**config.mk**
```make
export PLATFORM = asap7
export DESIGN_NAME = jtkiwi_vram_tdm
export DESIGN_NICKNAME = d
export VERILOG_FILES = /design/src/rtl/jtkiwi_vram_tdm.sv
export SDC_FILE = /design/constraint.sdc
export NUM_CORES = 1
export LEC_CHECK = 0
export BUFFER_PORTS_ARGS = -buffer_cell BUFx2_ASAP7_75t_R
export CAP_MARGIN = 20
export CORE_MARGIN = 0.75
export CORE_UTILIZATION = 45
export CORNER = TC
export DETAILED_ROUTE_END_ITERATION = 10
export PLACE_DENSITY_LB_ADDON = 0.3
export REMOVE_ABC_BUFFERS = 1
export SYNTH_ARGS = -nofsm -noshare
export SYNTH_HDL_FRONTEND = slang
export SYNTH_SLANG_ARGS = --single-unit
```
**constraint.sdc**
```tcl
# times in ps, capacitances in fF
create_clock -name clk -period 390 [get_ports clk]
set_clock_uncertainty 20 [all_clocks]
set_input_delay 39 -clock clk [delete_from_list [all_inputs] [get_ports clk]]
set_output_delay 39 -clock clk [all_outputs]
set_load 1 [all_outputs]
```
**src/rtl/jtkiwi_vram_tdm.sv**
```systemverilog
// Time-division arbiter sharing one synchronous single-port VRAM between CH graphics channels and a CPU.
// Optional macro JTKIWI_TDM_STEAL_EN lets a waiting CPU access use graphics slots whose owner is idle.
module jtkiwi_vram_tdm #(
    parameter int CH    = 2,
    parameter int SPC   = 2,
    parameter int CPUS  = 1,
    parameter int AW    = 12,
    parameter int DW    = 16,
    parameter int RDLAT = 1
) (
    input  logic               clk,
    input  logic               rst,
    input  logic [CH*AW-1:0]   gfx_addr,
    input  logic [CH-1:0]      gfx_idle,
    output logic [CH-1:0]      gfx_cen,
    output logic [CH*DW-1:0]   gfx_data,
    output logic [CH-1:0]      gfx_dok,
    input  logic               cpu_cs,
    input  logic               cpu_rnw,
    input  logic [AW-1:0]      cpu_addr,
    input  logic [DW-1:0]      cpu_dout,
    input  logic [DW/8-1:0]    cpu_wmask,
    output logic [DW-1:0]      cpu_din,
    output logic               cpu_ok,
    output logic [AW-1:0]      ram_addr,
    output logic [DW-1:0]      ram_din,
    output logic [DW/8-1:0]    ram_we,
    input  logic [DW-1:0]      ram_dout
);

    localparam int L  = CH * SPC + CPUS;
    localparam int GS = CH * SPC;
    localparam int SW = (L > 1) ? $clog2(L) : 1;
    localparam int CW = (CH > 1) ? $clog2(CH) : 1;
    localparam int LW = (RDLAT > 1) ? $clog2(RDLAT) : 1;

    typedef enum logic [1:0] {StIdle, StWait, StRdWait, StDone} cpu_st_e;

    cpu_st_e           r_state, w_state_nxt;
    logic [SW-1:0]     r_slot, w_slot_nxt;
    logic              r_run;
    logic [CH-1:0]     r_gfx_cen;
    logic [CH*DW-1:0]  r_gfx_data;
    logic [CH-1:0]     r_gfx_dok;
    logic [RDLAT-1:0]  r_dl_vld;
    logic [CW-1:0]     r_dl_own [RDLAT];
    logic              r_supp;
    logic              r_used;
    logic [LW-1:0]     r_cnt;
    logic [DW-1:0]     r_cpu_din;
    logic              r_cpu_ok;

    logic              w_last, w_gfx_slot, w_owner_last;
    logic [CW-1:0]     w_owner;
    logic              w_steal_ok, w_slot_ok, w_issue, w_stolen;
    logic              w_push_pt, w_push;

    assign w_last     = (r_slot == SW'(L - 1));
    assign w_gfx_slot = (r_slot < SW'(GS));
    // Slot stays at 0 for the one idle cycle after reset so the first frame starts cleanly.
    assign w_slot_nxt = (!r_run || w_last) ? '0 : r_slot + 1'b1;

    always_comb begin
        w_owner      = '0;
        w_owner_last = 1'b0;
        for (int k = 0; k < CH; k++) begin
            if (r_slot >= SW'(k * SPC) && r_slot < SW'(k * SPC + SPC)) begin
                w_owner      = CW'(k);
                w_owner_last = (r_slot == SW'(k * SPC + SPC - 1));
            end
        end
    end

`ifdef JTKIWI_TDM_STEAL_EN
    assign w_steal_ok = r_run && w_gfx_slot && gfx_idle[w_owner];
`else
    logic w_unused_idle;
    assign w_unused_idle = ^gfx_idle;
    assign w_steal_ok    = 1'b0;
`endif

    assign w_slot_ok = !r_used && ((r_run && !w_gfx_slot) || w_steal_ok);
    assign w_stolen  = w_issue && w_gfx_slot;
    assign w_push_pt = r_run && w_gfx_slot && w_owner_last;
    assign w_push    = w_push_pt && !(r_supp || w_stolen);

    always_comb begin
        ram_addr = cpu_addr;
        if (w_gfx_slot && !w_stolen) ram_addr = gfx_addr[int'(w_owner) * AW +: AW];
    end

    assign ram_din  = cpu_dout;
    assign gfx_cen  = r_gfx_cen;
    assign gfx_data = r_gfx_data;
    assign gfx_dok  = r_gfx_dok;
    assign cpu_din  = r_cpu_din;
    assign cpu_ok   = r_cpu_ok;

    always_ff @(posedge clk) begin
        if (rst) begin
            r_slot    <= '0;
            r_run     <= 1'b0;
            r_gfx_cen <= '0;
        end else begin
            r_run  <= 1'b1;
            r_slot <= w_slot_nxt;
            for (int k = 0; k < CH; k++) r_gfx_cen[k] <= (w_slot_nxt == SW'(k * SPC));
        end
    end

    // Owner delay line: one entry per in-flight graphics read, aligned to RAM latency.
    always_ff @(posedge clk) begin
        if (rst) begin
            r_dl_vld   <= '0;
            for (int i = 0; i < RDLAT; i++) r_dl_own[i] <= '0;
            r_gfx_data <= '0;
            r_gfx_dok  <= '0;
            r_supp     <= 1'b0;
        end else begin
            r_dl_vld[0] <= w_push;
            r_dl_own[0] <= w_owner;
            for (int i = 1; i < RDLAT; i++) begin
                r_dl_vld[i] <= r_dl_vld[i-1];
                r_dl_own[i] <= r_dl_own[i-1];
            end
            for (int k = 0; k < CH; k++) begin
                r_gfx_dok[k] <= r_dl_vld[RDLAT-1] && (r_dl_own[RDLAT-1] == CW'(k));
                if (r_dl_vld[RDLAT-1] && (r_dl_own[RDLAT-1] == CW'(k)))
                    r_gfx_data[k*DW +: DW] <= ram_dout;
            end
            if (w_push_pt)     r_supp <= 1'b0;
            else if (w_stolen) r_supp <= 1'b1;
        end
    end

    always_ff @(posedge clk) begin
        if (rst) r_state <= StIdle;
        else     r_state <= w_state_nxt;
    end

    always_comb begin
        w_state_nxt = r_state;
        case (r_state)
            StIdle:   if (cpu_cs) w_state_nxt = StWait;
            StWait: begin
                if (!cpu_cs)        w_state_nxt = StIdle;
                else if (w_slot_ok) w_state_nxt = cpu_rnw ? StRdWait : StDone;
            end
            StRdWait: begin
                if (!cpu_cs)          w_state_nxt = StIdle;
                else if (r_cnt == '0) w_state_nxt = StDone;
            end
            StDone:   if (!cpu_cs) w_state_nxt = StIdle;
            default:  w_state_nxt = StIdle;
        endcase
    end

    always_comb begin
        w_issue = 1'b0;
        ram_we  = '0;
        if (r_state == StWait && cpu_cs && w_slot_ok) begin
            w_issue = 1'b1;
            if (!cpu_rnw) ram_we = cpu_wmask;
        end
    end

    always_ff @(posedge clk) begin
        if (rst) begin
            r_cnt     <= '0;
            r_cpu_din <= '0;
            r_cpu_ok  <= 1'b0;
            r_used    <= 1'b0;
        end else begin
            r_cpu_ok <= (r_state != StDone) && (w_state_nxt == StDone);
            if (r_run && w_last) r_used <= 1'b0;
            else if (w_issue)    r_used <= 1'b1;
            if (w_issue)
                r_cnt <= LW'(RDLAT - 1);
            else if (r_state == StRdWait && r_cnt != '0)
                r_cnt <= r_cnt - 1'b1;
            if (r_state == StRdWait && cpu_cs && r_cnt == '0) r_cpu_din <= ram_dout;
        end
    end

endmodule
```
**asap7_excerpts/config.mk**
```make
# Excerpt of asap7/config.mk
# A value set with ?= is a default, which the design's own settings replace.
export DONT_USE_CELLS          = *x1p*_ASAP7* *xp*_ASAP7*
export DONT_USE_CELLS          += SDF* ICG*
export MIN_ROUTING_LAYER       ?= M2
export MIN_CLK_ROUTING_LAYER   ?= M4
export MAX_ROUTING_LAYER       ?= M7
```
**asap7_excerpts/tech.lef**
```lef
# Excerpt of asap7/lef/asap7_tech_1x_201209.lef
LAYER M1
  TYPE ROUTING ;
  DIRECTION VERTICAL ;
  PITCH 0.036 ;
  WIDTH 0.018 ;
END M1
LAYER M2
  TYPE ROUTING ;
  DIRECTION HORIZONTAL ;
  WIDTH 0.018 ;
  PITCH 0.045 0.036 ;
END M2
LAYER M3
  TYPE ROUTING ;
  DIRECTION VERTICAL ;
  PITCH 0.036 ;
  WIDTH 0.018 ;
END M3
LAYER M4
  TYPE ROUTING ;
  DIRECTION HORIZONTAL ;
  PITCH 0.048 ;
  WIDTH 0.024 ;
END M4
LAYER M5
  TYPE ROUTING ;
  DIRECTION VERTICAL ;
  PITCH 0.048 ;
  WIDTH 0.024 ;
END M5
LAYER M6
  TYPE ROUTING ;
  DIRECTION HORIZONTAL ;
  PITCH 0.064 ;
  WIDTH 0.032 ;
END M6
LAYER M7
  TYPE ROUTING ;
  DIRECTION VERTICAL ;
  PITCH 0.064 ;
  WIDTH 0.032 ;
  TYPE ROUTING ;
  DIRECTION VERTICAL ;
END M7
# Excerpt of asap7/lef/asap7sc7p5t_28_R_1x_220121a.lef
SITE asap7sc7p5t
  CLASS CORE ;
  SIZE 0.054 BY 0.270 ;
END asap7sc7p5t
```
**asap7_excerpts/setRC.tcl**
```tcl
# Excerpt of asap7/setRC.tcl
# Resistance in kohm and capacitance in fF, per um of wire. Final timing uses extracted values instead.
set_layer_rc -layer M2 -resistance 4.62311E-02 -capacitance 1.84542E-01
set_layer_rc -layer M3 -resistance 3.63251E-02 -capacitance 1.53955E-01
set_layer_rc -layer M4 -resistance 2.03083E-02 -capacitance 1.89434E-01
set_layer_rc -layer M5 -resistance 1.93005E-02 -capacitance 1.71593E-01
set_layer_rc -layer M6 -resistance 1.18619E-02 -capacitance 1.76146E-01
set_layer_rc -layer M7 -resistance 1.25311E-02 -capacitance 1.47030E-01
set_wire_rc -signal -resistance 3.23151E-02 -capacitance 1.73323E-01
set_wire_rc -clock -resistance 5.13971E-02 -capacitance 1.44549E-01
```
**asap7_excerpts/cells.lib**
```liberty
/* An excerpt, not the whole library; the values are those that the flow read. It holds, for a
   selection of cell families, the type with the most instances after synthesis (run 1). It also
   covers part of the worst setup path after synthesis (run 1). Delay tables are given for some arcs
   of that path, cut to the rows and columns near its slews and loads. Where several tables fit an
   arc's edges, the slowest sets its delay; tables that set no delay on this path are left out.
   Further tables are examples, with their first few index points only. Units and nominal
   conditions, the same in each file, are given once. Other cells, attributes and tables are
   omitted. */
/* asap7/lib/NLDM/asap7sc7p5t_INVBUF_RVT_TT_nldm_220122.lib.gz */
library (asap7sc7p5t_INVBUF_RVT_TT_nldm_211120) {
  delay_model : table_lookup;
  capacitive_load_unit (1,ff);
  leakage_power_unit : "1pW";
  time_unit : "1ps";
  voltage_unit : "1V";
  input_threshold_pct_fall : 50;
  input_threshold_pct_rise : 50;
  nom_temperature : 25;
  nom_voltage : 0.7;
  output_threshold_pct_fall : 50;
  output_threshold_pct_rise : 50;
  slew_lower_threshold_pct_fall : 10;
  slew_lower_threshold_pct_rise : 10;
  slew_upper_threshold_pct_fall : 90;
  slew_upper_threshold_pct_rise : 90;
  operating_conditions (PVT_0P7V_25C) {
    process : 1;
    temperature : 25;
    voltage : 0.7;
  }
  lu_table_template (delay_template_7x7_x1) {
    variable_1 : input_net_transition;
    variable_2 : total_output_net_capacitance;
  }
  cell (BUFx6f_ASAP7_75t_R) {
    area : 0.1458;
    pin (Y) {
      direction : output;
      function : "A";
      max_capacitance : 184.32;
      timing () {
        related_pin : "A";
        timing_sense : positive_unate;
        timing_type : combinational;
        cell_fall (delay_template_7x7_x1) {
          index_1 ("20, 40, 80");
          index_2 ("5.76, 11.52, 23.04");
          values ( \
            "23.4789, 27.2467, 33.9522", \
            "29.6023, 33.501, 40.2615", \
            "38.1133, 42.1747, 49.1103" \
          );
        }
      }
    }
    pin (A) {
      direction : input;
      capacitance : 1.20287;
    }
  }
  cell (INVx1_ASAP7_75t_R) {
    area : 0.04374;
    leakage_power () {
      value : 51.1588;
    }
    pin (Y) {
      direction : output;
      function : "!A";
      max_capacitance : 46.08;
      timing () {
        related_pin : "A";
        timing_sense : negative_unate;
        timing_type : combinational;
        cell_fall (delay_template_7x7_x1) {
          index_1 ("20, 40, 80");
          index_2 ("0.72, 1.44");
          values ( \
            "10.1061, 13.3743", \
            "13.269, 17.8226", \
            "17.3575, 23.7179" \
          );
        }
      }
    }
    pin (A) {
      direction : input;
      capacitance : 0.619928;
    }
  }
}
/* asap7/lib/NLDM/asap7sc7p5t_OA_RVT_TT_nldm_211120.lib.gz */
library (asap7sc7p5t_OA_RVT_TT_nldm_211120) {
  lu_table_template (delay_template_7x7_x1) {
    variable_1 : input_net_transition;
    variable_2 : total_output_net_capacitance;
  }
  cell (OA211x2_ASAP7_75t_R) {
    area : 0.11664;
    leakage_power () {
      value : 158.446;
    }
    pin (Y) {
      direction : output;
      function : "(A1 * B * C) + (A2 * B * C)";
      max_capacitance : 92.16;
      timing () {
        related_pin : "B";
        timing_sense : positive_unate;
        timing_type : combinational;
        when : "(A1 * !A2 * C)";
        cell_rise (delay_template_7x7_x1) {
          index_1 ("10, 20");
          index_2 ("1.44, 2.88");
          values ( \
            "28.1596, 32.3016", \
            "30.5514, 34.6914" \
          );
        }
      }
    }
    pin (A1) {
      direction : input;
      capacitance : 0.488092;
    }
    pin (A2) {
      direction : input;
      capacitance : 0.516908;
    }
    pin (B) {
      direction : input;
      capacitance : 0.393812;
    }
    pin (C) {
      direction : input;
      capacitance : 0.404454;
    }
  }
}
/* asap7/lib/NLDM/asap7sc7p5t_SEQ_RVT_TT_nldm_220123.lib */
library (asap7sc7p5t_SEQ_RVT_TT_nldm_220123) {
  lu_table_template (delay_template_7x7) {
    variable_1 : input_net_transition;
    variable_2 : total_output_net_capacitance;
  }
  power_lut_template (passive_power_template_7x1) {
    variable_1 : input_transition_time;
  }
  cell (DFFHQNx1_ASAP7_75t_R) {
    area : 0.2916;
    leakage_power () {
      value : 229.737;
    }
    pin (QN) {
      direction : output;
      function : "IQN";
      max_capacitance : 46.08;
      timing () {
        related_pin : "CLK";
        timing_sense : non_unate;
        timing_type : rising_edge;
        cell_rise (delay_template_7x7) {
          index_1 ("5, 10, 20");
          index_2 ("1.44, 2.88");
          values ( \
            "51.7585, 59.6949", \
            "53.4897, 61.4278", \
            "56.7494, 64.6866" \
          );
        }
      }
    }
    pin (CLK) {
      direction : input;
      capacitance : 0.474736;
      internal_power () {
        when : "(!D * !QN)";
        fall_power (passive_power_template_7x1) {
          index_1 ("5, 10");
          values ( \
            "0.573837, 0.570405" \
          );
        }
      }
    }
    pin (D) {
      direction : input;
      capacitance : 0.558822;
    }
    ff (IQN,IQNN) {
      clocked_on : "CLK";
      next_state : "!D";
    }
  }
}
/* asap7/lib/NLDM/asap7sc7p5t_SIMPLE_RVT_TT_nldm_211120.lib.gz */
library (asap7sc7p5t_SIMPLE_RVT_TT_nldm_211120) {
  lu_table_template (delay_template_7x7_x1) {
    variable_1 : input_net_transition;
    variable_2 : total_output_net_capacitance;
  }
  cell (NAND2x1_ASAP7_75t_R) {
    area : 0.08748;
    leakage_power () {
      value : 91.2355;
    }
    pin (Y) {
      direction : output;
      function : "(!A) + (!B)";
      max_capacitance : 46.08;
      timing () {
        related_pin : "B";
        timing_sense : negative_unate;
        timing_type : combinational;
        cell_rise (delay_template_7x7_x1) {
          index_1 ("5, 10, 20");
          index_2 ("0.72, 1.44");
          values ( \
            "8.419, 11.4826", \
            "10.162, 13.1686", \
            "13.3084, 16.7799" \
          );
        }
      }
    }
    pin (A) {
      direction : input;
      capacitance : 0.990183;
    }
    pin (B) {
      direction : input;
      capacitance : 0.990331;
    }
  }
}
```
# Yosys cells after proc, flatten, opt, wreduce, memory -nomap -nowiden
# Memory sizes are Yosys's and may differ from the RTL's.
# Cells that the tools add are included.
# op_classes
order_cmp	3
add_sub_neg	2
n_reduce_logical	30
n_bitwise	2
shift	1
multipliers	1
n_mux	21
n_eq_ne	9
# op_table
op	count
24-bit by 6-bit variable part select with 12-bit output	1
1-bit logical AND	17
2-bit two-way mux	8
12-bit two-way mux	1
1-bit two-way mux	10
2-bit one-hot mux with 4 select lines	1
2-bit equality test (second input constant)	3
3-bit by 2-bit equality test with 1-bit output (second input constant)	2
2-bit OR reduction	3
1-bit logical NOT	5
3-bit by 1-bit adder with 3-bit output (second input constant)	1
3-bit by 1-bit equality test with 1-bit output (second input constant)	1
3-bit equality test (second input constant)	1
3-bit by 2-bit greater-or-equal comparator with 1-bit output (second input constant)	1
3-bit logical NOT	1
3-bit by 2-bit less-than comparator with 1-bit output (second input constant)	1
3-bit less-than comparator (second input constant)	1
1-bit by 2-bit multiplier with 3-bit output (second input constant)	1
3-bit two-way mux	1
2-bit by 1-bit equality test with 1-bit output (second input constant)	1
2-bit logical NOT	1
1-bit logical OR	2
2-bit inequality test (second input constant)	1
1-bit NOT	2
other kinds (2)	2
# totals
input_bits	76
regBits	63
ramBits	1
mem_count	1
# memory_table
name	depth	word_bits	read_ports	rd_clocked_by_memory_dff	write_ports	line	text
r_dl_own	1	1	1	0	1	46	logic [CW-1:0] r_dl_own [RDLAT];

# Depth between registers and ports, before layout
# Gate-level depths: netlist (run 1).
# depth
ltp_word	10
mapped_depth	6

# Worst setup path after synthesis (run 1)
# OpenSTA, ideal clock, no wires.
# synth_path
path_type	reg-to-reg
from	register r_state[0]
to	register r_cpu_din[2] (netlist: cpu_din[2])
path_slack_ps	157.2
synth_period_minus_slack_ps	232.8
path_buffers	1
path_stages_with_launch	6
arrival_time_ps	192.6
setup_ps	20.2
path_cell_list	DFFHQNx1 INVx1 OR4x2 BUFx6f NAND2x1 OA211x2
# synth_between
elab_chain_len	3
# synth_rtl
item	line	text
start: declaration	39	cpu_st_e r_state, w_state_nxt;
start signal: assignment	137	if (rst) r_state <= StIdle;
start signal: assignment	138	else r_state <= w_state_nxt;
2-bit equality test	181	if (r_state == StRdWait && cpu_cs && r_cnt == '0) r_cpu_din <= ram_dout;
1-bit logical AND (2 in series)	181	
end signal: assignment	181	
end: declaration	50	logic [DW-1:0] r_cpu_din;
# No other way between the ends.
# A chain may end at the register's enable or synchronous reset.

# Final worst setup path (run 1)
# layout_path
from	register r_slot[2]
to	output port ram_we[0]
# layout_between
elab_chain_len	6
# layout_rtl
item	line	text
start: declaration	40	logic [SW-1:0] r_slot, w_slot_nxt;
start signal: assignment	106	r_slot <= w_slot_nxt;
3-bit less-than comparator	59	assign w_gfx_slot = (r_slot < SW'(GS));
1-bit logical NOT	82	assign w_slot_ok = !r_used && ((r_run && !w_gfx_slot) || w_steal_ok);
1-bit logical AND (2 in series)	82	
1-bit logical AND	161	if (r_state == StWait && cpu_cs && w_slot_ok) begin
2-bit two-way mux	161	
end: declaration	27	output logic [DW/8-1:0] ram_we,
# No other way between the ends.

# Cells and area after synthesis (run 1), for the excerpt's cell types
# synth_cells_by_type
cell	count	area_um2
INVx1	84	3.674
DFFHQNx1	63	18.371
OA211x2	63	7.348
NAND2x1	48	4.199
BUFx6f	3	0.437
other types (18)	90	8.150
all cells	351	42.180

# Cell delays on the worst setup path before layout (run 1)
# OpenSTA, ideal clock, no wires.
# synth_launch
path_type	reg-to-reg
launch_clk_at_ps	0.0
# synth_path_arcs
cell	pins	edge_in_out	input_slew_ps	fanout	output_load_fF	arc_delay_ps	out_arrival_ps
DFFHQNx1	CLK to QN	rise to rise	0.0	4	2.76	57.3	57.3
INVx1	A to Y	rise to fall	36.1	2	1.19	15.4	72.7
OR4x2	A to Y	fall to fall	16.7	5	5.02	53.1	125.9
BUFx6f	A to Y	fall to fall	30.1	10	9.90	29.3	155.2
NAND2x1	B to Y	fall to rise	16.4	1	0.39	10.7	165.9
OA211x2	B to Y	rise to rise	14.8	1	0.56	26.8	192.6
# synth_capture
arrival_time_ps	192.6
t_required_ps	349.8
path_slack_ps	157.2

==> results of run 1 <==
==> cell type report <==
class                      instances  share of cell area (%)
sequential                        63                    33.8
multi-input combinational        164                    31.2
timing repair buffer             160                    21.7
inverter                          86                    6.98
tap                               70                    3.76
clock buffer                      14                    2.28
clock inverter                     2                   0.268
==> cells in the final DEF, fill, tap and decap left out, drive strengths merged <==
cell type / Yosys / routed
OA211: 63 / 63
BUF: 38 / 174
AND3: 5 / 5
INV: 86 / 88
AND4: 4 / 4
DFFHQN: 63 / 63
AND2: 3 / 3
OA21: 13 / 13
OAI21: 1 / 1
AO21: 17 / 17
OR4: 1 / 1
AOI211: 2 / 2
NOR2: 4 / 4
NAND2: 48 / 48
XOR2: 2 / 2
OR2: 1 / 1
==> flip-flops by register name (all words and copies together) (netlist names) <==
| name | cells |
|---|---|
| r_run | 1 |
| cpu_din | 16 |
| r_used | 1 |
| r_cnt | 1 |
| cpu_ok | 1 |
| gfx_dok | 2 |
| r_state | 2 |
| r_dl_own | 1 |
| r_dl_vld | 1 |
| gfx_data | 32 |
| gfx_cen | 2 |
| r_slot | 3 |
==> logic make-up (layout without fill, tap and decap cells) <==
family,after synthesis,in the layout,synth area share (%)
buffers and inverters,124,262,16.3
XOR/XNOR,2,2,0.760
flip-flops,63,63,43.6
AND/OR/NAND/NOR,66,66,14.2
AO/OA/AOI/OAI,96,96,25.2
==> critical path, stage by stage, from the launching register on <==
cell	delay, ps
DFFHQNx1	57
BUFx3	35
NOR2x2	14
AND4x2	47
AND4x1	33
BUFx2	20
==> routing by layer <==
layer	wire length, um	up-vias	GRT usage, %
M7	0	-	0
M6	28	0	2.94
M5	62	24	4.02
M4	99	99	4.32
M3	387	193	15.6
M2	332	1666	18.4
M1	-	1374	-
==> worst max-delay path by stage <==
stage,startpoint,endpoint,slack (ps),depth (start not counted)
2_1_floorplan,r_slot[1]$_SDFF_PP0_,ram_addr[0],106,4
3_3_place_gp,r_state[0]$_SDFF_PP0_,cpu_din[6]$_SDFFE_PP0P_,117,4
3_5_place_dp,r_state[0]$_SDFF_PP0_,cpu_din[0]$_SDFFE_PP0P_,111,4
4_1_cts,r_slot[2]$_SDFF_PP0_,ram_we[0],60,5
5_1_grt,r_slot[2]$_SDFF_PP0_,ram_we[0],46,5
6_report,r_slot[2]$_SDFF_PP0_,ram_we[0],63,5
==> stage by stage <==
step                      hold slack, ps  cells  setup WS [ps]  instance area [um2]  total power [mW]
after floorplan                     14.7    313            106                 39.1             0.226
after global placement              38.3    512            117                 50.7             0.247
after detailed placement            38.0    512            111                 50.7             0.247
after CTS                           2.31    551           60.3                 53.7             0.360
after global routing              0.0904    559           46.2                 54.3             0.371
final                               4.95    559           62.6                 54.3             0.360
==> power groups by stage <==
| stage | clock network (mW) | registers, mW | logic (mW) |
|---|---|---|---|
| after floorplan | 0 | 0.205 | 0.0216 |
| after global placement | 0 | 0.203 | 0.0435 |
| after detailed placement | 0 | 0.203 | 0.0439 |
| after CTS | 0.118 | 0.195 | 0.0478 |
| after global routing | 0.124 | 0.195 | 0.0517 |
| final | 0.117 | 0.195 | 0.0489 |
==> impl_metrics.csv, run 1 <==
group,metric,value,unit
worst_setup_path,worstPathArrival,268,ps
drt,drt-initial-drc-count,49,
pwr,p_clk_share,32.4,%
clock_tree,path_clk_slew,33,ps
sta,min_period,327,ps
die,die_h,11.2,um
sta,rsz0062_at_grt,"false",
place,portBuffers,124,
layout,drive_gt1_share,53.8,%
pwr,power_frac_seq,54.1,%
synthesis,yosysWarnings,1,
global_route,grt_pass1_vias,3301,
pwr,netSwitchingFraction,24.5,%
clock_tree,cts-root-buf,"BUFx2",
drt,drt-wirelength-per-cell,1.63,um
synthesis,async_reset_ff_share,0,%
layout,multi_input_area,16.9,um2
synthesis,syn_area_per_cell,0.120,um2
worst_setup_path,cp.required,331,ps
pwr,combPwrFrac,13.6,%
worst_setup_path,reg2reg_depth,4,
global_route,grt_pass1_wl,1420,um
min_path,hp-class,"input pin to flop",
min_path,hp-start,"ram_dout[12]",
synthesis,syn-cell-area,42.2,um2
clock_tree,cts_tree,"built",
synthesis,synth_common_cells,"INVx1, DFFHQNx1, OA211x2",
sta,tns,0,ps
die,die_w,11.2,um
synthesis,yosys-top-cells-area,"DFFHQNx1, OA211x2, NAND2x1",
synthesis,ys_ff_latch,63,
pwr,p_per_area,6630,nW/um2
worst_setup_path,rrSetupSlack,107,ps
synthesis,synth.most_common_cell,"INVx1",
worst_setup_path,crit_path_max_fanout,15,
min_path,worstHoldEndpoint,"gfx_data[28]$_SDFFE_PP0P_",
sta,hold_violations,0,
die,core,91.3,um2
pwr,p_leak,52.3,nW
place,hpwl,641,um
pwr,ir_worst_vdd,2130,uV
drt,dr.pass1.iters,4,
sta,setup_viol,0,
die,rows,35,
worst_setup_path,startpoint_type,"flop",
place,place.gp.congestion,0.511,
layout,n_antenna_cell,0,
layout,register_area,18.4,um2
status,outcome,"finished clean",
layout,fin_nets,560,
worst_setup_path,reg2reg_to,"cpu_din[2]$_SDFFE_PP0P_",
worst_setup_path,worst_r2r_startpoint,"r_state[0]$_SDFF_PP0_",
synthesis,yosysSeqAreaShare,43.6,%
sta,slew_headroom,48.4,%
clock_tree,cts_setup_buffers,0,
clock_tree,h-tree-depth,3,
global_route,track_usage,8.89,%
die,dieArea,125,um2
die,start_util,46.2,%
pwr,internal-power,272,uW
synthesis,synth_cell_types,23,
synthesis,ys.flop_type,"DFFHQNx1",
synthesis,synth_cells,351,
clock_tree,numCtsBuffers,9,
clock_tree,post_cts_resized,0,
min_path,whs_path_depth,3,
pwr,power.switching,88.1,uW
sta,finalCritPeriodShare,84.0,%
drt,drc,0,
job,maxCapViolCount,0,
sta,slew_viol_final,0,
clock_tree,ctsLongestPathBuffers,2,
clock_tree,cts_hold_buf,23,
synthesis,synth_top_cell_area_share,43.6,%
worst_setup_path,worstSetupPathType,"flop to primary output",
clock_tree,clk_latency,61,ps
sta,fmax,3050,MHz
die,io_pins,159,
worst_setup_path,cp-end-kind,"primary output",
drt,vias,3356,
layout,fillerInstances,512,
drt,ant_nets,0,
synthesis,synth_top_area_cell,"DFFHQNx1",
sta,worstMarginPinSlew,165,ps
global_route,grt_max_degree,34,
drt,viasPerCell,6.00,
clock_tree,cts_sinks,63,
layout,syn_to_final_growth,28.8,%
layout,fin_util,59.5,%
global_route,grt-ovfl-total,0,
drt,wl,910,um
Power figures use the tool's default switching activity.
==> run 2: changes to the inputs <==
Settings changed: ABC_AREA set to 1, CORE_UTILIZATION 45 to 44.
Clock period 390 ps to 297 ps, I/O delays scaled along.
==> run 2 against run 1 <==
Net effect:
- the run now ends with setup timing unresolved
- clock-buffer cell count grew 1
- wire length is 8.1% higher
- critical path depth increased by 1
- sequential cell count stayed put
- synthesized cell count up 2.6%
- largest cell class is now multi-input combinational cells
==> impl_metrics.csv, run 2 <==
group,metric,value,unit
status,outcome,"finished with violations",
status,failed_checks,"setup timing",
synthesis,synth-compound-area-share,26.2,%
min_path,worstHoldEndpoint,"cpu_din[10]$_SDFFE_PP0P_",
layout,fillerInstances,521,
synthesis,synth_cells,360,
place,place.gp.congestion,0.539,
synthesis,synth_simple_gate_area_share,17.7,%
sta,finalCritPeriodShare,100,%
global_route,grt_max_degree,34,
worst_setup_path,cp-end-kind,"primary output",
worst_setup_path,critPathLaunch,"r_slot[2]$_SDFF_PP0_",
layout,n_antenna_cell,0,
drt,drc,0,
worst_setup_path,worstPathArrival,248,ps
drt,viasPerCell,6.01,
sta,holdWs,5.82,ps
clock_tree,clk_latency,62,ps
sta,min_period,297,ps
worst_setup_path,reg2reg_depth,7,
place,dp_cells,527,
sta,setup_ws,-0.464,ps
layout,drive_gt1_share,51.2,%
place,dpl_cell_area,52.5,um2
pwr,p_leak,59.0,nW
sta,rsz0062_at_grt,"true",
clock_tree,cts_tree,"built",
global_route,grt_pass1_wl,1570,um
worst_setup_path,reg2reg_to,"cpu_din[3]$_SDFFE_PP0P_",
layout,fin_util,60.4,%
layout,layout.cells.non_filler,593,
drt,wl,984,um
min_path,whs_path_depth,5,
synthesis,yosysWarnings,1,
min_path,hp-start,"ram_dout[10]",
synthesis,synthXorXnorAreaFrac,0,%
sta,hold_violations,0,
worst_setup_path,worstSetupPathType,"flop to primary output",
sta,slew_viol_final,0,
die,dieArea,132,um2
job,maxCapViolCount,0,
synthesis,yosys-top-cells-area,"DFFHQNx1, NAND2x1, OA211x2",
synthesis,async_reset_ff_share,0,%
clock_tree,cts_sinks,63,
synthesis,ys_ff_latch,63,
pwr,ir_worst_vdd,3560,uV
drt,drt-wirelength-per-cell,1.66,um
sta,tns,-0.877,ps
die,die_h,11.5,um
synthesis,synth_common_cells,"DFFHQNx1, INVx1, NAND2x1",
die,rows,36,
worst_setup_path,cp_common_cell,"AO21x1",
pwr,totalPowerFinal,508,uW
worst_setup_path,cp.required,247,ps
synthesis,synth_top_cell_area_share,42.0,%
layout,fin_area,58.4,um2
die,core,96.6,um2
place,hpwl,679,um
clock_tree,h-tree-depth,3,
die,die_w,11.5,um
min_path,hp-class,"input pin to flop",
pwr,p_per_area,8710,nW/um2
place,dp_slack,42.1,ps
die,io_pins,159,
worst_setup_path,cp_slowest_cell,"DFFHQNx2",
worst_setup_path,critPathBufInv,3,
layout,final_common_cell,"BUFx2",
layout,syn_to_final_growth,33.3,%
clock_tree,ctsLongestPathBuffers,2,
synthesis,synth_top_area_cell,"DFFHQNx1",
drt,m4_length,122,um
synthesis,synth_fa_ha_area_share,0,%
synthesis,synth_cell_types,23,
place,portBuffers,124,
worst_setup_path,startpoint_type,"flop",
sta,fmax,3360,MHz
synthesis,synth_comb_area_leader,"compound AO/OA/AOI/OAI gates",
synthesis,synth.most_common_cell,"DFFHQNx1",
global_route,grt_pass1_vias,3616,
layout,fin_nets,592,
worst_setup_path,max_stage_delay,71,ps
clock_tree,numCtsBuffers,9,
drt,drt-initial-drc-count,60,
synthesis,syn_area_per_cell,0.122,um2
drt,dr.pass1.iters,4,
worst_setup_path,worst_r2r_startpoint,"r_state[1]$_SDFF_PP0_",
layout,largest_register_ffs,32,
sta,worstMarginPinSlew,153,ps
global_route,grt-ovfl-total,0,
drt,vias,3564,
worst_setup_path,crit_chain,"BUFx6f -> INVx5 -> AO21x1 -> AO21x1 -> OA21x2 -> BUFx3",
drt,ant_nets,0,
worst_setup_path,crit_family,"flip-flops",
layout,final_cell_mix,"BUFx2, DFFHQNx1, INVx1",
worst_setup_path,rrSetupSlack,42,ps
clock_tree,cts-root-buf,"BUFx2",
worst_setup_path,crit_path_max_fanout,6,
sta,setup_viol,4,
global_route,track_usage,9.05,%
drt,wl_m3,430,um
die,start_util,45.3,%
clock_tree,path_clk_slew,32,ps
sta,slew_headroom,52.1,%
synthesis,syn-cell-area,43.8,um2
synthesis,ys.flop_type,"DFFHQNx1",
synthesis,yosysSeqAreaShare,42.0,%
drt,wl_m2,365,um
run 2: changes by cell type in the layout (fill, tap and decap cells not counted), sizes merged, moves of 3 or more:
cell   before  now
AND4        4    1
INV        88   67
NAND2      48   56
AND2        3    7
BUF       174  197
AOI21       0   18
OA211      63   33
NOR3        0    3
NOR2        4    9
AO21       17   43
run 2: area by class of cell:
class	instances	area (um2)	share of cell area, %
clock buffers	15	1.63	2.80
clock inverters	1	0.0729	0.125
inverters	65	3.03	5.20
multi-input cells	194	19.2	33.0
flip-flops and latches	63	18.4	31.5
well taps	72	2.10	3.60
repair buffers	182	13.8	23.6
repair inverters	1	0.102	0.175
run 2: worst min-delay path: cells and delay by family:
kind	cells	cell delay [ps]
buf+inv	3	51
simple gates	1	13
compound gates	1	10
run 2: metal layers:
metal,global-route usage (%),vias up,part of all wire (%)
M2,18.5,1798,37
M1,-,1447,-
M4,5.08,80,12
M3,16.5,219,44
M5,3.96,16,5.4
M7,0,-,0
M6,1.06,4,1.2
run 2: how the worst max path moves through the flow:
stage | to | slack [ps] | cells past startpoint
after detailed placement | ram_addr[6] | 42 | 5
after global routing | ram_addr[2] | -12 | 6
after floorplan | ram_addr[0] | 10 | 4
final | ram_addr[9] | -0.5 | 6
after CTS | ram_we[0] | -8 | 6
after global placement | ram_addr[6] | 46 | 5
run 2: timing repair:
| item | 4_1_cts | 5_1_grt |
|---|---|---|
| endpoints found under the setup margin | 14 | 14 |
| endpoints found under the hold margin | 53 | 3 |
| hold buffers | 38 | 3 |
| gates resized for setup | 9 | 18 |
| cloned | 1 | 0 |
| setup buffers | 7 | 1 |
| pin swaps | 6 | 1 |
run 2: kinds of logic after synthesis:
kind of cell | Yosys count
compound gates | 111
simple gates | 83
flops | 63
buf+inv | 103
run 2: power breakdown:
group	switching, mW	total [mW]	leakage, nW	internal [mW]
sequential	0.00251	0.256	14.0	0.254
combinational	0.0290	0.0682	42.9	0.0391
clock	0.0891	0.184	2.05	0.0947
==> run 3: changes to the inputs <==
--- a/config.mk
+++ b/config.mk
@@ -7,5 +7,5 @@
 export LEC_CHECK = 0
 export ABC_AREA = 1
-export BUFFER_PORTS_ARGS = -buffer_cell BUFx2_ASAP7_75t_R
+export BUFFER_PORTS_ARGS = -buffer_cell BUFx3_ASAP7_75t_R
 export CAP_MARGIN = 20
 export CORE_MARGIN = 0.75
==> constraint.sdc (replaced) <==
# times in ps, capacitances in fF
create_clock -name clk -period 297 [get_ports clk]
set_clock_uncertainty 20 [all_clocks]
set_input_delay 44.55 -clock clk [delete_from_list [all_inputs] [get_ports clk]]
set_output_delay 44.55 -clock clk [all_outputs]
set_load 1 [all_outputs]
==> run 3 against run 2 <==
Net effect:
- the flow still finishes with violations (setup timing)
- via count up 2.3%
- combinational power up 11%
- first-iteration DRC count up 75%
- sequential power about the same
- worst setup slack worse by 15 ps
- largest cell class unchanged
- largest power group unchanged
==> impl_metrics.csv, run 3 (synthesis gave the netlist of run 2 again) <==
group,metric,value,unit
pwr,internal-power,386,uW
sta,rsz0062_at_grt,"true",
global_route,grt-ovfl-total,0,
clock_tree,ctsLongestPathBuffers,2,
pwr,ir_worst_vdd,4460,uV
clock_tree,cts_sinks,63,
global_route,grt_max_degree,34,
layout,largest_register_ffs,32,
place,portBuffers,124,
worst_setup_path,crit_path_max_fanout,6,
worst_setup_path,cp_slowest_cell,"DFFHQNx2",
layout,multi_input_area,19.2,um2
sta,slew_viol_final,0,
global_route,grt_pass1_wl,1570,um
sta,worstMarginPinSlew,152,ps
pwr,power_frac_seq,49.4,%
clock_tree,cts_tree,"built",
layout,syn_to_final_growth,39.1,%
drt,drt-initial-drc-count,105,
worst_setup_path,worstPathArrival,248,ps
drt,ant_nets,0,
layout,register_area,18.4,um2
pwr,combPwrFrac,14.6,%
status,failed_checks,"setup timing",
sta,setup_ws,-15.4,ps
drt,wl,1000,um
layout,n_antenna_cell,0,
sta,min_period,312,ps
worst_setup_path,reg2reg_depth,6,
place,hpwl,675,um
worst_setup_path,worst_r2r_startpoint,"r_state[1]$_SDFF_PP0_",
status,outcome,"finished with violations",
global_route,grt_pass1_vias,3514,
pwr,p_clk_share,36.0,%
worst_setup_path,startpoint_type,"flop",
clock_tree,h-tree-depth,3,
die,rows,36,
drt,viasPerCell,6.06,
worst_setup_path,worstSetupPathType,"flop to primary output",
drt,wl_m2,376,um
drt,drc,0,
place,dp_cells,526,
drt,vias,3645,
pwr,totalPowerFinal,518,uW
worst_setup_path,cp.required,232,ps
layout,fillerInstances,551,
worst_setup_path,reg2reg_to,"cpu_din[0]$_SDFFE_PP0P_",
worst_setup_path,critPathBufInv,3,
pwr,power.switching,132,uW
worst_setup_path,crit_chain,"BUFx6f -> INVx3 -> AO21x1 -> AO21x1 -> OA21x2 -> BUFx3",
layout,final_cell_mix,"BUFx3, DFFHQNx1, INVx1",
drt,m4_length,131,um
die,io_pins,159,
drt,wl_m3,436,um
min_path,worstHoldEndpoint,"gfx_data[14]$_SDFFE_PP0P_",
sta,setup_viol,14,
worst_setup_path,cp-end-kind,"primary output",
pwr,p_leak,66.2,nW
layout,fin_nets,600,
pwr,p_per_area,8510,nW/um2
clock_tree,path_clk_slew,36,ps
clock_tree,cts-root-buf,"BUFx2",
pwr,netSwitchingFraction,25.5,%
min_path,hp-start,"ram_dout[14]",
worst_setup_path,critPathLaunch,"r_slot[2]$_SDFF_PP0_",
sta,finalCritPeriodShare,105,%
sta,hold_violations,0,
drt,dr.pass1.iters,2,
min_path,hp-class,"input pin to flop",
worst_setup_path,rrSetupSlack,48,ps
worst_setup_path,max_stage_delay,70,ps
die,die_h,11.5,um
layout,layout.cells.non_filler,601,
clock_tree,clk_latency,63,ps
sta,fmax,3200,MHz
layout,final_common_cell,"BUFx3",
layout,drive_gt1_share,52.0,%
die,start_util,45.3,%
clock_tree,numCtsBuffers,9,
worst_setup_path,cp_common_cell,"AO21x1",
job,maxCapViolCount,0,
die,dieArea,132,um2
sta,slew_headroom,52.5,%
place,place.gp.congestion,0.541,
worst_setup_path,crit_family,"flip-flops",
drt,drt-wirelength-per-cell,1.66,um
min_path,whs_path_depth,3,
die,core,96.6,um2
global_route,track_usage,9.02,%
die,die_w,11.5,um
## run 3: cell types whose count changed in the layout (fill, tap and decap cells not counted), sizes merged
cell,before,now
BUF,197,201
INV,67,71
## run 3: power groups by stage
stage	clock network, mW	logic, mW	registers [mW]
3_5_place_dp	0	0.0626	0.268
2_1_floorplan	0	0.0257	0.268
3_3_place_gp	0	0.0621	0.268
4_1_cts	0.187	0.0735	0.256
6_report	0.186	0.0755	0.256
5_1_grt	0.197	0.0790	0.256
## run 3: layout make-up
class / count / share of cell area [%]
multi-input combinational: 194 / 31.6
sequential: 63 / 30.2
timing repair buffer: 190 / 26.8
inverter: 65 / 4.96
tap: 72 / 3.45
clock buffer: 11 / 2.13
clock inverter: 5 / 0.718
timing repair inverter: 1 / 0.120
## run 3: per-layer routing
layer  vias to the layer above  part of all wire [%]  GRT usage, %
M1                        1463                     -             -
M2                        1836                    38          18.2
M3                         255                    44          16.8
M4                          71                    13          5.26
M5                          16                   4.3          3.52
M6                           4                   1.2          1.06
M7                           -                     0             0
## run 3: worst max path at each step
stage                        endpoint  slack [ps]  cells past startpoint
final                     ram_addr[2]         -15                      6
after global routing      ram_addr[7]         -26                      6
after CTS                 ram_addr[4]         -16                      5
after detailed placement    ram_we[0]          32                      6
after global placement    ram_addr[6]          32                      5
after floorplan           ram_addr[0]          -5                      4
## run 3: worst min-delay path, cell delays in order
cell	delay (ps)
BUFx2	15
BUFx3	17
OA211x2	30
## run 3: timing repair
item,CTS,global route
setup endpoints to repair,14,14
pin swaps,2,1
cloned,0,1
setup buffers,8,5
resized for setup,7,7
endpoints found under the hold margin,52,16
hold buffers,36,9
## run 3: metrics by stage
stage	hold slack, ps	cell area (um2)	TNS (ps)	util, %	setup WS, ps
detailed placement	39.1	54.3	0	56.2	31.6
finish	6.04	60.9	-197	63.0	-15.4
CTS	2.49	59.4	-216	61.5	-16.3
global route	0.0912	60.9	-345	63.0	-25.6
global placement	38.0	54.3	0	56.2	31.7
floorplan	19.3	40.5	-56.1	-	-4.67
